<file path="src/rtl/winograd_pkg.sv">
// winograd_pkg: shared sizing helper and accumulator state type for the winograd array and its post-processing stage
package winograd_pkg;
    typedef enum logic {IDLE, ACCUM} acc_state_t;
    function automatic int out_size(input int in0, input int in1, input int arr);
        int m;
        m = (in0 > in1 ? in0 : in1) + 1;
        return 2 * m + 2 * ($clog2(((m + 2) / 3) * arr / 2) - 1);
    endfunction
endpackage

</file>
<file path="src/rtl/winograd_acc.sv">
// winograd_acc: sums the array's redundant partials, accumulates a programmable tile count,
// removes the correction term once and posts one signed result per vector over valid/ready
module winograd_acc
    import winograd_pkg::*;
#(
    parameter int IN_SIZE_0  = 4,
    parameter int IN_SIZE_1  = 8,
    parameter int ARRAY_SIZE = 8,
    parameter int ACC_SIZE   = 32,
    parameter int CNT_W      = 8,
    localparam int OUT_SIZE  = out_size(IN_SIZE_0, IN_SIZE_1, ARRAY_SIZE)
) (
    input  logic                clk_i,
    input  logic                rst_i,
    input  logic                start_i,
    input  logic [CNT_W-1:0]    len_i,
    input  logic [ACC_SIZE-1:0] corr_i,
    input  logic                in_valid_i,
    input  logic [OUT_SIZE-1:0] in_0_i,
    input  logic [OUT_SIZE-1:0] in_1_i,
    output logic                out_valid_o,
    input  logic                out_ready_i,
    output logic [ACC_SIZE-1:0] out_data_o,
    output logic                busy_o,
    output logic                overrun_o
);
    acc_state_t          r_state;
    logic [ACC_SIZE-1:0] r_acc, r_out_data;
    logic [CNT_W-1:0]    r_cnt;
    logic                r_out_valid, r_overrun;
    logic [ACC_SIZE-1:0] w_tile, w_neg_corr, w_post_data;
    logic                w_last, w_idle_start, w_idle_done, w_post;

    assign w_tile = {{(ACC_SIZE-OUT_SIZE){in_0_i[OUT_SIZE-1]}}, in_0_i}
                  + {{(ACC_SIZE-OUT_SIZE){in_1_i[OUT_SIZE-1]}}, in_1_i};
    assign w_neg_corr   = -corr_i;
    assign w_last       = r_state == ACCUM && in_valid_i && r_cnt == CNT_W'(1);
    assign w_idle_start = r_state == IDLE && start_i;
    // A vector that completes on its start cycle (len 0, or len 1 with its tile) never enters ACCUM
    assign w_idle_done  = w_idle_start && (len_i == '0 || (len_i == CNT_W'(1) && in_valid_i));
    assign w_post       = w_last || w_idle_done;
    assign w_post_data  = w_last ? r_acc + w_tile
                        : (len_i == '0 ? w_neg_corr : w_neg_corr + w_tile);

    always_ff @(posedge clk_i) begin
        if (rst_i) begin
            r_state     <= IDLE;
            r_acc       <= '0;
            r_cnt       <= '0;
            r_out_valid <= 1'b0;
            r_out_data  <= '0;
            r_overrun   <= 1'b0;
        end else begin
            if (w_idle_start && !w_idle_done) begin
                r_state <= ACCUM;
                r_acc   <= in_valid_i ? w_neg_corr + w_tile : w_neg_corr;
                r_cnt   <= len_i - CNT_W'(in_valid_i);
            end else if (w_last) begin
                r_state <= (start_i && len_i != '0) ? ACCUM : IDLE;
                r_acc   <= w_neg_corr;
                r_cnt   <= len_i;
            end else if (r_state == ACCUM && in_valid_i) begin
                r_acc <= r_acc + w_tile;
                r_cnt <= r_cnt - CNT_W'(1);
            end
            // A held, unaccepted result wins over a newly posted one
            if (w_post) begin
                if (r_out_valid && !out_ready_i) begin
                    r_overrun <= 1'b1;
                end else begin
                    r_out_valid <= 1'b1;
                    r_out_data  <= w_post_data;
                end
            end else if (out_ready_i) begin
                r_out_valid <= 1'b0;
            end
        end
    end

    assign out_valid_o = r_out_valid;
    assign out_data_o  = r_out_data;
    assign busy_o      = r_state == ACCUM;
    assign overrun_o   = r_overrun;
endmodule

</file>
<file path="config.mk">
export PLATFORM = asap7
export DESIGN_NAME = winograd_acc
export DESIGN_NICKNAME = d
export VERILOG_FILES = /design/src/rtl/winograd_pkg.sv /design/src/rtl/winograd_acc.sv
export SDC_FILE = /design/constraint.sdc
export NUM_CORES = 1
export LEC_CHECK = 0
export ABC_AREA = 1
export BUFFER_PORTS_ARGS = -buffer_cell BUFx3_ASAP7_75t_R
export CORE_UTILIZATION = 50
export CORNER = TC
export DETAILED_ROUTE_END_ITERATION = 6
export GPL_ROUTABILITY_DRIVEN = 0
export PLACE_DENSITY = 0.8
export SKIP_LAST_GASP = 1
export SYNTH_ARGS = -nofsm -noshare
export SYNTH_HDL_FRONTEND = slang
export SYNTH_SLANG_ARGS = --single-unit
</file>
<file path="constraint.sdc">
# times in ps, capacitances in fF
create_clock -name clk_i -period 1540 [get_ports clk_i]
set_input_delay 0 -clock clk_i [delete_from_list [all_inputs] [get_ports clk_i]]
set_output_delay 0 -clock clk_i [all_outputs]
set_load 2 [all_outputs]
</file>
==> results of run 1 <==
[Yosys cell counts, types with 8 or more instances]
cell type  number
NAND3x1        29
NAND2x1       244
XNOR2x2        35
NOR3x1          8
DFFHQNx1       75
MAJx2           8
AND3x1         30
NAND2x2        27
AO21x1        146
OA21x2        115
NOR2x1        199
INVx2          14
BUFx2          53
AOI21x1       199
AO221x1        14
OAI21x1       164
AND2x2         71
XOR2x2        121
INVx1         291
AOI221x1        8
NOR2x2         21
[final cells by class]
| type | count | area [sq um] | share of cell area |
|---|---|---|---|
| flip-flops and latches | 75 | 21.87 | 0.09901 |
| clock buffers | 15 | 2.027 | 0.009175 |
| well taps | 148 | 4.316 | 0.01954 |
| inverters | 306 | 13.63 | 0.06172 |
| multi-input cells | 1500 | 166.4 | 0.7533 |
| repair buffers | 145 | 12.54 | 0.05677 |
| clock inverters | 1 | 0.1021 | 0.0004620 |
[power groups by stage]
stage	combinational (mW)	sequential (mW)	clock [mW]
5_1_grt	0.308	0.0706	0.0486
2_1_floorplan	0.257	0.0709	0
6_report	0.297	0.0704	0.0469
4_1_cts	0.294	0.0701	0.0470
3_5_place_dp	0.293	0.0724	0
3_3_place_gp	0.290	0.0724	0
[logic make-up (layout without fill, tap and decap cells)]
family	count (synthesis)	count (layout)	share of synthesized area
AO/OA/AOI/OAI	667	667	0.3565
AND/OR/NAND/NOR	655	655	0.3111
buffers and inverters	363	467	0.08703
XOR/XNOR	163	163	0.1273
flip-flops	75	75	0.1061
adder cells (fa/ha/maj)	15	15	0.01202
[state kept, by name, indices dropped and copies added, names as in the netlist]
name	cells
overrun_o	1
busy_o	1
out_data_o	32
r_acc	32
r_cnt	8
out_valid_o	1
[worst max path at each step]
stage | endpoint | slack [ps]
floorplan | out_data_o[30] | 1001
CTS | r_acc[16] | 788
detailed placement | r_acc[16] | 726
global route | r_acc[16] | 743
global placement | r_acc[16] | 740
finish | r_acc[16] | 746
[cells in the final DEF, fill, tap and decap left out, types with 21 or more instances in the layout]
| cell type | n |
|---|---|
| NAND3x1 | 29 |
| AO21x1 | 146 |
| NAND2x2 | 27 |
| AND3x1 | 30 |
| BUFx3 | 135 |
| NAND2x1 | 244 |
| NOR2x2 | 21 |
| XOR2x2 | 121 |
| AOI21x1 | 199 |
| OAI21x1 | 164 |
| XNOR2x2 | 35 |
| NOR2x1 | 199 |
| DFFHQNx1 | 75 |
| AND2x2 | 71 |
| OA21x2 | 115 |
| INVx1 | 290 |
[worst min-delay path, delay by kind of cell]
family	cells	cell delay, ps
AOI/OAI and AO/OA	3	52
buffers and inverters	2	28
[layer usage]
layer  vias to the layer above  track usage  wire, um  part of all wire
M6                           0            0         0                 0
M7                           -            0         0                 0
M2                        8909       0.2978      1890              0.38
M3                        1252       0.2335      2325              0.46
M4                         118      0.03035       700              0.14
M5                           0      0.01788       105             0.021
M1                        6465            -         -                 -
==> flow_metrics.env, run 1 <==
export IMPL_power_frac_seq=0.170
export IMPL_cts_max_level=3
export IMPL_slew_violations=0
export IMPL_clockBufferDepth=2
export IMPL_tightest_slew_ps=283.9
export IMPL_total_power_mw=0.4140
export IMPL_synthCells=1938
export IMPL_crit_path_start="in_valid_i"
export IMPL_grt_pass1_vias=15210
export IMPL_ir_drop_uv=757.4
export IMPL_fin_crit_sh=0.5157
export IMPL_holdPathEnd="r_cnt[0]"
export IMPL_cts_tree="done"
export IMPL_path_cells="BUFx3 -> INVx1 -> BUFx3 -> NOR2x1 -> AND5x1 -> NOR2x1 -> AND2x2 -> INVx1 -> OA21x2 -> NAND2x1 -> AO21x1 -> AND2x2"
export IMPL_p_switching_mw=0.2020
export IMPL_grt_max_degree=50
export IMPL_drt_wl_total_mm=5.022
export IMPL_synth_area_leader_cell="AOI21x1"
export IMPL_p_comb_frac=0.717
export IMPL_startpoint_type="primary input"
export IMPL_drc_errors=0
export IMPL_diodes=0
export IMPL_grt_pass1_wl_mm=7.805
export IMPL_dp_cells=2164
export IMPL_hold_viol=0
export IMPL_p_per_area_nw_per_um2=1874
export IMPL_yosys_warnings=1
export IMPL_postLayoutCellArea_sq_um=220.9
export IMPL_die_area_sq_um=497.6
export IMPL_ys_flop_type="DFFHQNx1"
export IMPL_clkTransAtPathRegs_ps=24
export IMPL_clkPwrFrac=0.113
export IMPL_vias=16740
export IMPL_core_sq_um=404.6
export IMPL_ys_seq_elements=75
export IMPL_fillers=2167
export IMPL_instances_no_fill=2190
export IMPL_area_delta_synth_final_pct=7.112
export IMPL_worstPathRequired_ps=1599
export IMPL_min_path_cells=5
export IMPL_hp_class="primary input to register"
export IMPL_cp_slowest_cell="INVx1"
export IMPL_rows=74
export IMPL_via_per_inst=7.646
export IMPL_sw_frac_of_total=0.4879
export IMPL_syn_num_nets=2038
export IMPL_nets=2137
export IMPL_track_usage=0.1195
export IMPL_cts_root_buf="BUFx4"
export IMPL_dp_slack_ps=725.9
export IMPL_fmax_mhz=1259
export IMPL_synth_avg_cell_area_sq_um=0.1064
export IMPL_reg2reg_slack_ps=760
export IMPL_cap_violations=0
export IMPL_netlist_area_leader_share=0.1126
export IMPL_reg2reg_from="r_cnt[2]"
export IMPL_status="completed"
export IMPL_io_pins=128
export IMPL_synthTopCellsByArea="AOI21x1, DFFHQNx1, NAND2x1, XOR2x2, OAI21x1"
export IMPL_cts_made_buffers=9
export IMPL_fin_crit_ps=794.1
export IMPL_hp_start="len_i[0]"
export IMPL_crit_family="simple AND/OR/NAND/NOR gates"
export IMPL_fin_setup_tns_ps=0
export IMPL_finClkSkew_ps=5.109
export IMPL_r2r_cells=10
export IMPL_setup_slack_ps=745.9
export IMPL_cts_hold_buffers_added=10
export IMPL_drt_iter0_drc=279
export IMPL_async_flop_share=0
export IMPL_p_int_mw=0.2118
export IMPL_final_setup_viol_count=0
export IMPL_leakage_nw=175.1
export IMPL_endpoint_kind="register"
export IMPL_worstSetupPathDepth=12
export IMPL_holdWs_ps=2.715
export IMPL_overflow=0
export IMPL_rsz0062_at_grt="no"
export IMPL_io_buffer_count=127
export IMPL_hpwl_mm=4.256
export IMPL_ys_types=42
export IMPL_final_util=0.5459
export IMPL_path_class="primary input to register"
export IMPL_slowest_delay_ps=165
export IMPL_synth_area_sq_um=206.2
export IMPL_synth_seq_area_share=0.1061
export IMPL_die_width_um=22.31
export IMPL_relSlewSlack=0.1127
export IMPL_firstDrtPassIters=4
export IMPL_start_util=0.5097
export IMPL_dieHeight_um=22.31
export IMPL_place_area_sq_um=218.0
export IMPL_worstPathArrival_ps=853
export IMPL_insertion_delay_ps=64
export IMPL_cts_num_sinks=75
export IMPL_cp_max_fo=42
export IMPL_ant_nets=0
export IMPL_cts_setup_buffers=0
export IMPL_r2r_end="r_acc[16]"
export IMPL_drive_gt1_frac=0.2924
export IMPL_critical_path_buf_inv_count=4
export IMPL_ctsResizeCount=0
export IMPL_wl_per_cell_um=2.293
(Power assumes the default switching activity.)
==> run 2, diff against run 1 <==
Clock period 1540 ps to 775 ps, I/O delays scaled along.
==> run 2 against run 1 <==
Against the previous run: wire length is 2.8% higher; largest cell class unchanged; cell count is 0.64% higher; final area is 0.75% higher; clock skew is 0.68 ps higher; setup slack worse by 530 ps; critical path depth is 11 higher; non-clock buffer count is 14 higher; hold slack worse by 1.5 ps; critical endpoint is now out_data_o[28]; flip-flop and latch count stayed put.
==> flow_metrics.env, run 2 (synthesized netlist as in run 1, its figures left out) <==
export IMPL_overflow=0
export IMPL_hpwl_mm=4.283
export IMPL_cts_num_sinks=75
export IMPL_worstPathArrival_ps=610
export IMPL_fin_setup_tns_ps=0
export IMPL_cts_max_level=3
export IMPL_endpoint_kind="register"
export IMPL_nets=2151
export IMPL_p_switching_mw=0.4072
export IMPL_firstDrtPassIters=4
export IMPL_place_area_sq_um=218.6
export IMPL_io_buffer_count=127
export IMPL_wl_per_cell_um=2.343
export IMPL_setup_slack_ps=214.8
export IMPL_m3_length_mm=2.442
export IMPL_dp_slack_ps=158.2
export IMPL_via_per_inst=7.615
export IMPL_p_comb_frac=0.699
export IMPL_worstPathRequired_ps=825
export IMPL_diodes=0
export IMPL_dp_cells=2170
export IMPL_holdWs_ps=1.253
export IMPL_vias=16780
export IMPL_clkTransAtPathRegs_ps=29
export IMPL_ant_nets=0
export IMPL_final_setup_viol_count=0
export IMPL_instances_no_fill=2204
export IMPL_core_sq_um=404.6
export IMPL_fillers=2205
export IMPL_fin_crit_sh=0.7228
export IMPL_final_util=0.5501
export IMPL_track_usage=0.1233
export IMPL_mostFrequentLayoutCell="INVx1"
export IMPL_final_cell_mix="INVx1, NAND2x1, NOR2x1, AOI21x1, OAI21x1"
export IMPL_m2_length_mm=1.903
export IMPL_tightest_slew_ps=260.2
export IMPL_dieHeight_um=22.31
export IMPL_cts_made_buffers=9
export IMPL_grt_pass1_vias=15260
export IMPL_clkPwrFrac=0.136
export IMPL_start_util=0.5097
export IMPL_io_pins=128
export IMPL_p_per_area_nw_per_um2=3788
export IMPL_path_class="primary input to register"
export IMPL_relSlewSlack=0.1867
export IMPL_finClkSkew_ps=5.789
export IMPL_sw_frac_of_total=0.4831
export IMPL_drt_iter0_drc=207
export IMPL_total_power_mw=0.8429
export IMPL_hp_class="primary input to register"
export IMPL_startpoint_type="primary input"
export IMPL_insertion_delay_ps=67
export IMPL_die_area_sq_um=497.6
export IMPL_fmax_mhz=1785
export IMPL_slew_violations=0
export IMPL_power_frac_seq=0.165
export IMPL_die_width_um=22.31
export IMPL_drt_wl_total_mm=5.165
export IMPL_rsz0062_at_grt="no"
export IMPL_grt_max_degree=51
export IMPL_status="completed"
export IMPL_cp_max_fo=17
export IMPL_p_int_mw=0.4356
export IMPL_dr_wl_m4_um=738
export IMPL_clockBufferDepth=2
export IMPL_area_delta_synth_final_pct=7.918
export IMPL_cap_violations=0
export IMPL_cts_tree="done"
export IMPL_cts_root_buf="BUFx4"
export IMPL_fin_crit_ps=560.2
export IMPL_leakage_nw=177.5
export IMPL_hold_viol=0
export IMPL_postLayoutCellArea_sq_um=222.5
export IMPL_cts_setup_buffers=0
export IMPL_rows=74
export IMPL_drive_gt1_frac=0.2972
export IMPL_grt_pass1_wl_mm=7.977
export IMPL_ir_drop_uv=1598
export IMPL_drc_errors=0
-- run 2: cell types whose count changed in the layout (fill, tap and decap cells not counted), sizes merged --
cell / previous run / this run
BUF: 160 / 172
INV: 307 / 309
-- run 2: path summary, 6_finish.rpt --
| check | start | endpoint | slack (ps) | cells after the start |
|---|---|---|---|---|
| max reg2reg | r_cnt[2] | out_data_o[30] | 232 | 12 |
| min reg2reg | out_data_o[2] | out_data_o[2] | 58 | 1 |
| max | in_1_i[11] | out_data_o[28] | 215 | 23 |
| min | rst_i | out_data_o[31] | 1 | 2 |
-- run 2: repair_timing --
action                                 in CTS  in global routing
gates resized for setup                     0                  0
endpoints found under the hold margin      14                  1
hold buffers                               17                  1
-- run 2: layout make-up --
cell class | instances | area [sq um] | share of cell area
clock inverters | 3 | 0.3353 | 0.001507
clock buffers | 13 | 2.347 | 0.01055
flip-flops and latches | 75 | 21.87 | 0.09827
multi-input cells | 1500 | 166.4 | 0.7477
inverters | 306 | 13.63 | 0.06126
repair buffers | 159 | 13.65 | 0.06132
well taps | 148 | 4.316 | 0.01939
-- run 2: critical path, cell delays in order --
cell and delay, ps:
BUFx3 19, XOR2x2 43, NAND2x1 26, NOR2x1 28, AND3x1 33, OAI21x1 21, AO21x1 27, AND3x1 17
OAI22x1 20, FAx1 29, INVx1 80, OAI21x1 39, NAND2x1 36, NOR2x1 28, NAND2x2 23, NOR2x2 18
NAND2x1 20, INVx1 13, OAI21x1 15, NAND2x1 15, OAI21x1 16, NAND2x1 16, AOI21x1 14
-- run 2: power by group through the flow --
stage / sequential, mW / clock [mW] / combinational (mW)
after floorplan: 0.141 / 0 / 0.510
after global placement: 0.143 / 0 / 0.575
after detailed placement: 0.143 / 0 / 0.582
after CTS: 0.139 / 0.115 / 0.585
after global routing: 0.139 / 0.118 / 0.613
final: 0.139 / 0.115 / 0.590
-- run 2: layer usage --
metal / track usage / up-vias / part of all wire
M1: - / 6492 / -
M2: 0.3029 / 8980 / 0.37
M3: 0.2440 / 1214 / 0.47
M4: 0.03614 / 98 / 0.14
M5: 0.01427 / 0 / 0.015
M6: 0 / 0 / 0
M7: 0 / - / 0
==> run 3, diff against run 2 <==
Settings changed: ABC_AREA 1 to 0, PLACE_DENSITY 0.8 to 0.83.
Clock period 775 ps to 471 ps, I/O delays scaled along.
==> run 3 against run 2 <==
Against the previous run: the flow now finishes with violations (setup timing); clock-buffer cell count did not move; via count rose by 4.9%; clock power rose by 43%; flip-flop and latch count did not move; final area rose by 6.1%; synthesized cell count fell by 19%; utilization rose by 10 points; critical path depth fell by 4; global-route usage rose by 0.99 points; hold slack improved by 1.4 ps; wire length fell by 0.81%; register-to-register slack got worse by 350 ps; largest power group unchanged; highest routed layer is now M6.
==> flow_metrics.env, run 3 <==
export IMPL_reg2reg_slack_ps=-121
export IMPL_synth_seq_area_share=0.1187
export IMPL_cts_made_buffers=9
export IMPL_tightest_slew_ps=144.0
export IMPL_p_per_area_nw_per_um2=6217
export IMPL_startpoint_type="register"
export IMPL_path_cells="INVx2 -> NAND2x2 -> FAx1 -> FAx1 -> INVx1 -> FAx1 -> AND3x1 -> AO21x1 -> OA33x2 -> MAJx2 -> OA211x2 -> OA31x2 -> OA31x2 -> OA21x2 -> OA211x2 -> OA21x2 -> XNOR2x2 -> OA222x2 -> AOI221x1"
export IMPL_instances_no_fill=2214
export IMPL_cts_tree="done"
export IMPL_clockBufferDepth=2
export IMPL_drt_iter0_drc=497
export IMPL_endpoint_kind="register"
export IMPL_cp_max_fo=4
export IMPL_synth_most_common_cell="AO21x1"
export IMPL_ant_nets=0
export IMPL_synthTopCellsByArea="DFFHQNx1, XNOR2x2, AO21x1, AND2x2, XOR2x2"
export IMPL_overflow=0
export IMPL_yosys_warnings=1
export IMPL_drc_errors=0
export IMPL_holdWs_ps=2.630
export IMPL_fin_crit_sh=1.256
export IMPL_setup_slack_ps=-120.8
export IMPL_ys_flop_type="DFFHQNx1"
export IMPL_mostFrequentLayoutCell="BUFx3"
export IMPL_netlist_area_leader_share=0.1187
export IMPL_async_flop_share=0
export IMPL_r2r_cells=19
export IMPL_relSlewSlack=0.5501
export IMPL_syn_num_nets=1674
export IMPL_dp_cells=2162
export IMPL_reg2reg_from="r_acc[0]"
export IMPL_fillers=1768
export IMPL_die_area_sq_um=449.1
export IMPL_postLayoutCellArea_sq_um=236.2
export IMPL_synth_avg_cell_area_sq_um=0.1170
export IMPL_grt_max_degree=37
export IMPL_cts_num_sinks=75
export IMPL_vias=17600
export IMPL_cts_max_level=3
export IMPL_track_usage=0.1333
export IMPL_fin_crit_ps=591.8
export IMPL_nets=2169
export IMPL_ys_seq_elements=75
export IMPL_multi_input_area_sq_um=152.0
export IMPL_synth_area_leader_cell="DFFHQNx1"
export IMPL_firstDrtPassIters=6
export IMPL_clkTransAtPathRegs_ps=24
export IMPL_path_class="register to register"
export IMPL_insertion_delay_ps=68
export IMPL_ys_types=43
export IMPL_grt_pass1_vias=15810
export IMPL_drt_wl_total_mm=5.123
export IMPL_grt_pass1_wl_mm=7.905
export IMPL_fin_setup_tns_ps=-2965
export IMPL_hp_class="primary input to register"
export IMPL_final_util=0.6536
export IMPL_via_per_inst=7.950
export IMPL_hpwl_mm=4.187
export IMPL_rsz0062_at_grt="yes"
export IMPL_slowest_delay_ps=56
export IMPL_dp_slack_ps=-155.7
export IMPL_worstPathArrival_ps=646
export IMPL_diodes=0
export IMPL_slew_violations=0
export IMPL_crit_top_cell="FAx1"
export IMPL_io_buffer_count=127
export IMPL_start_util=0.5098
export IMPL_fmax_mhz=1690
export IMPL_yosys_top_cells_count="AO21x1, AND2x2, XNOR2x2, INVx1, NAND2x1"
export IMPL_final_cell_mix="BUFx3, AO21x1, XNOR2x2, AND2x2, INVx1"
export IMPL_wl_per_cell_um=2.314
export IMPL_finClkSkew_ps=5.429
export IMPL_die_width_um=21.19
export IMPL_synth_area_sq_um=184.2
export IMPL_area_delta_synth_final_pct=28.22
export IMPL_ff_latch_area_sq_um=21.87
export IMPL_hold_viol=0
export IMPL_crit_path_start="r_acc[0]"
export IMPL_place_area_sq_um=229.8
export IMPL_cap_violations=0
export IMPL_leakage_nw=218.2
export IMPL_violations="setup timing"
export IMPL_cp_slowest_cell="DFFHQNx1"
export IMPL_r2r_end="r_acc[30]"
export IMPL_io_pins=128
export IMPL_rows=70
export IMPL_synthCells=1574
export IMPL_status="finished with violations"
export IMPL_core_sq_um=361.3
export IMPL_cts_root_buf="BUFx4"
export IMPL_final_setup_viol_count=42
export IMPL_total_power_mw=1.468
export IMPL_dieHeight_um=21.19
export IMPL_drive_gt1_frac=0.5882
export IMPL_endpoint="r_acc[30]"
export IMPL_ir_drop_uv=2361
export IMPL_worstPathRequired_ps=525
==> run 3: changes by cell type after synthesis, moves of 94 or more <==
cell,delta
INVx1,-177
NOR2x1,-142
AOI21x1,-175
XNOR2x2,+94
OAI21x1,-127
NAND2x1,-145
==> run 3: metal layers <==
metal / vias to the layer above / track usage / part of all wire / wire length, um
M4: 167 / 0.02565 / 0.13 / 691
M2: 9296 / 0.3050 / 0.34 / 1738
M7: - / 0 / 0 / 0
M6: 0 / 0.002912 / 0.00059 / 3
M3: 1475 / 0.2839 / 0.50 / 2536
M5: 4 / 0.02527 / 0.030 / 153
M1: 6659 / - / - / -
==> run 3: kinds of logic (layout without fill, tap and decap cells) <==
| group | count (synthesis) | after routing | synth area share |
|---|---|---|---|
| compound gates | 513 | 513 | 0.3360 |
| fa+ha+maj | 51 | 51 | 0.03911 |
| xor+xnor | 203 | 203 | 0.1772 |
| buf+inv | 192 | 692 | 0.05858 |
| flops | 75 | 75 | 0.1187 |
| simple gates | 540 | 540 | 0.2704 |
==> run 3: worst min-delay path by stage <==
| stage | slack (ps) | end | startpoint | cells past startpoint |
|---|---|---|---|---|
| floorplan | 20 | r_cnt[2] | len_i[2] | 3 |
| global placement | 43 | overrun_o | rst_i | 2 |
| detailed placement | 42 | overrun_o | rst_i | 2 |
| CTS | 2 | out_data_o[0] | rst_i | 5 |
| global route | 2 | out_data_o[0] | rst_i | 5 |
| finish | 3 | out_data_o[0] | rst_i | 5 |
==> run 3: repair_timing <==
item	in CTS	in global routing
cloned	0	0
endpoints found under the hold margin	22	0
pin swaps	50	36
setup buffers	13	7
setup endpoints to repair	43	47
resized for setup	29	0
hold buffers	20	0
==> run 3: layout make-up <==
class                   instances  area share
multi-input cells            1307      0.6438
repair buffers                562      0.2152
flip-flops and latches         75     0.09261
inverters                     114     0.02149
well taps                     140     0.01729
clock buffers                  13    0.008397
clock inverters                 3    0.001173
==> run 3: power by group <==
group | total, mW | internal, mW | leakage, nW | switching, mW
Sequential | 0.230 | 0.210 | 16.7 | 0.0195
Combinational | 1.07 | 0.616 | 198 | 0.458
Clock | 0.165 | 0.0859 | 3.04 | 0.0788
Total | 1.47 | 0.912 | 218 | 0.556
==> run 3: worst max-delay path, delay by kind of cell, from the launching register on <==
kind	cells	cell delay, ps
compound gates	10	290
fa+ha+maj	4	123
flops	1	56
simple gates	2	40
buf+inv	2	40
xor+xnor	1	27
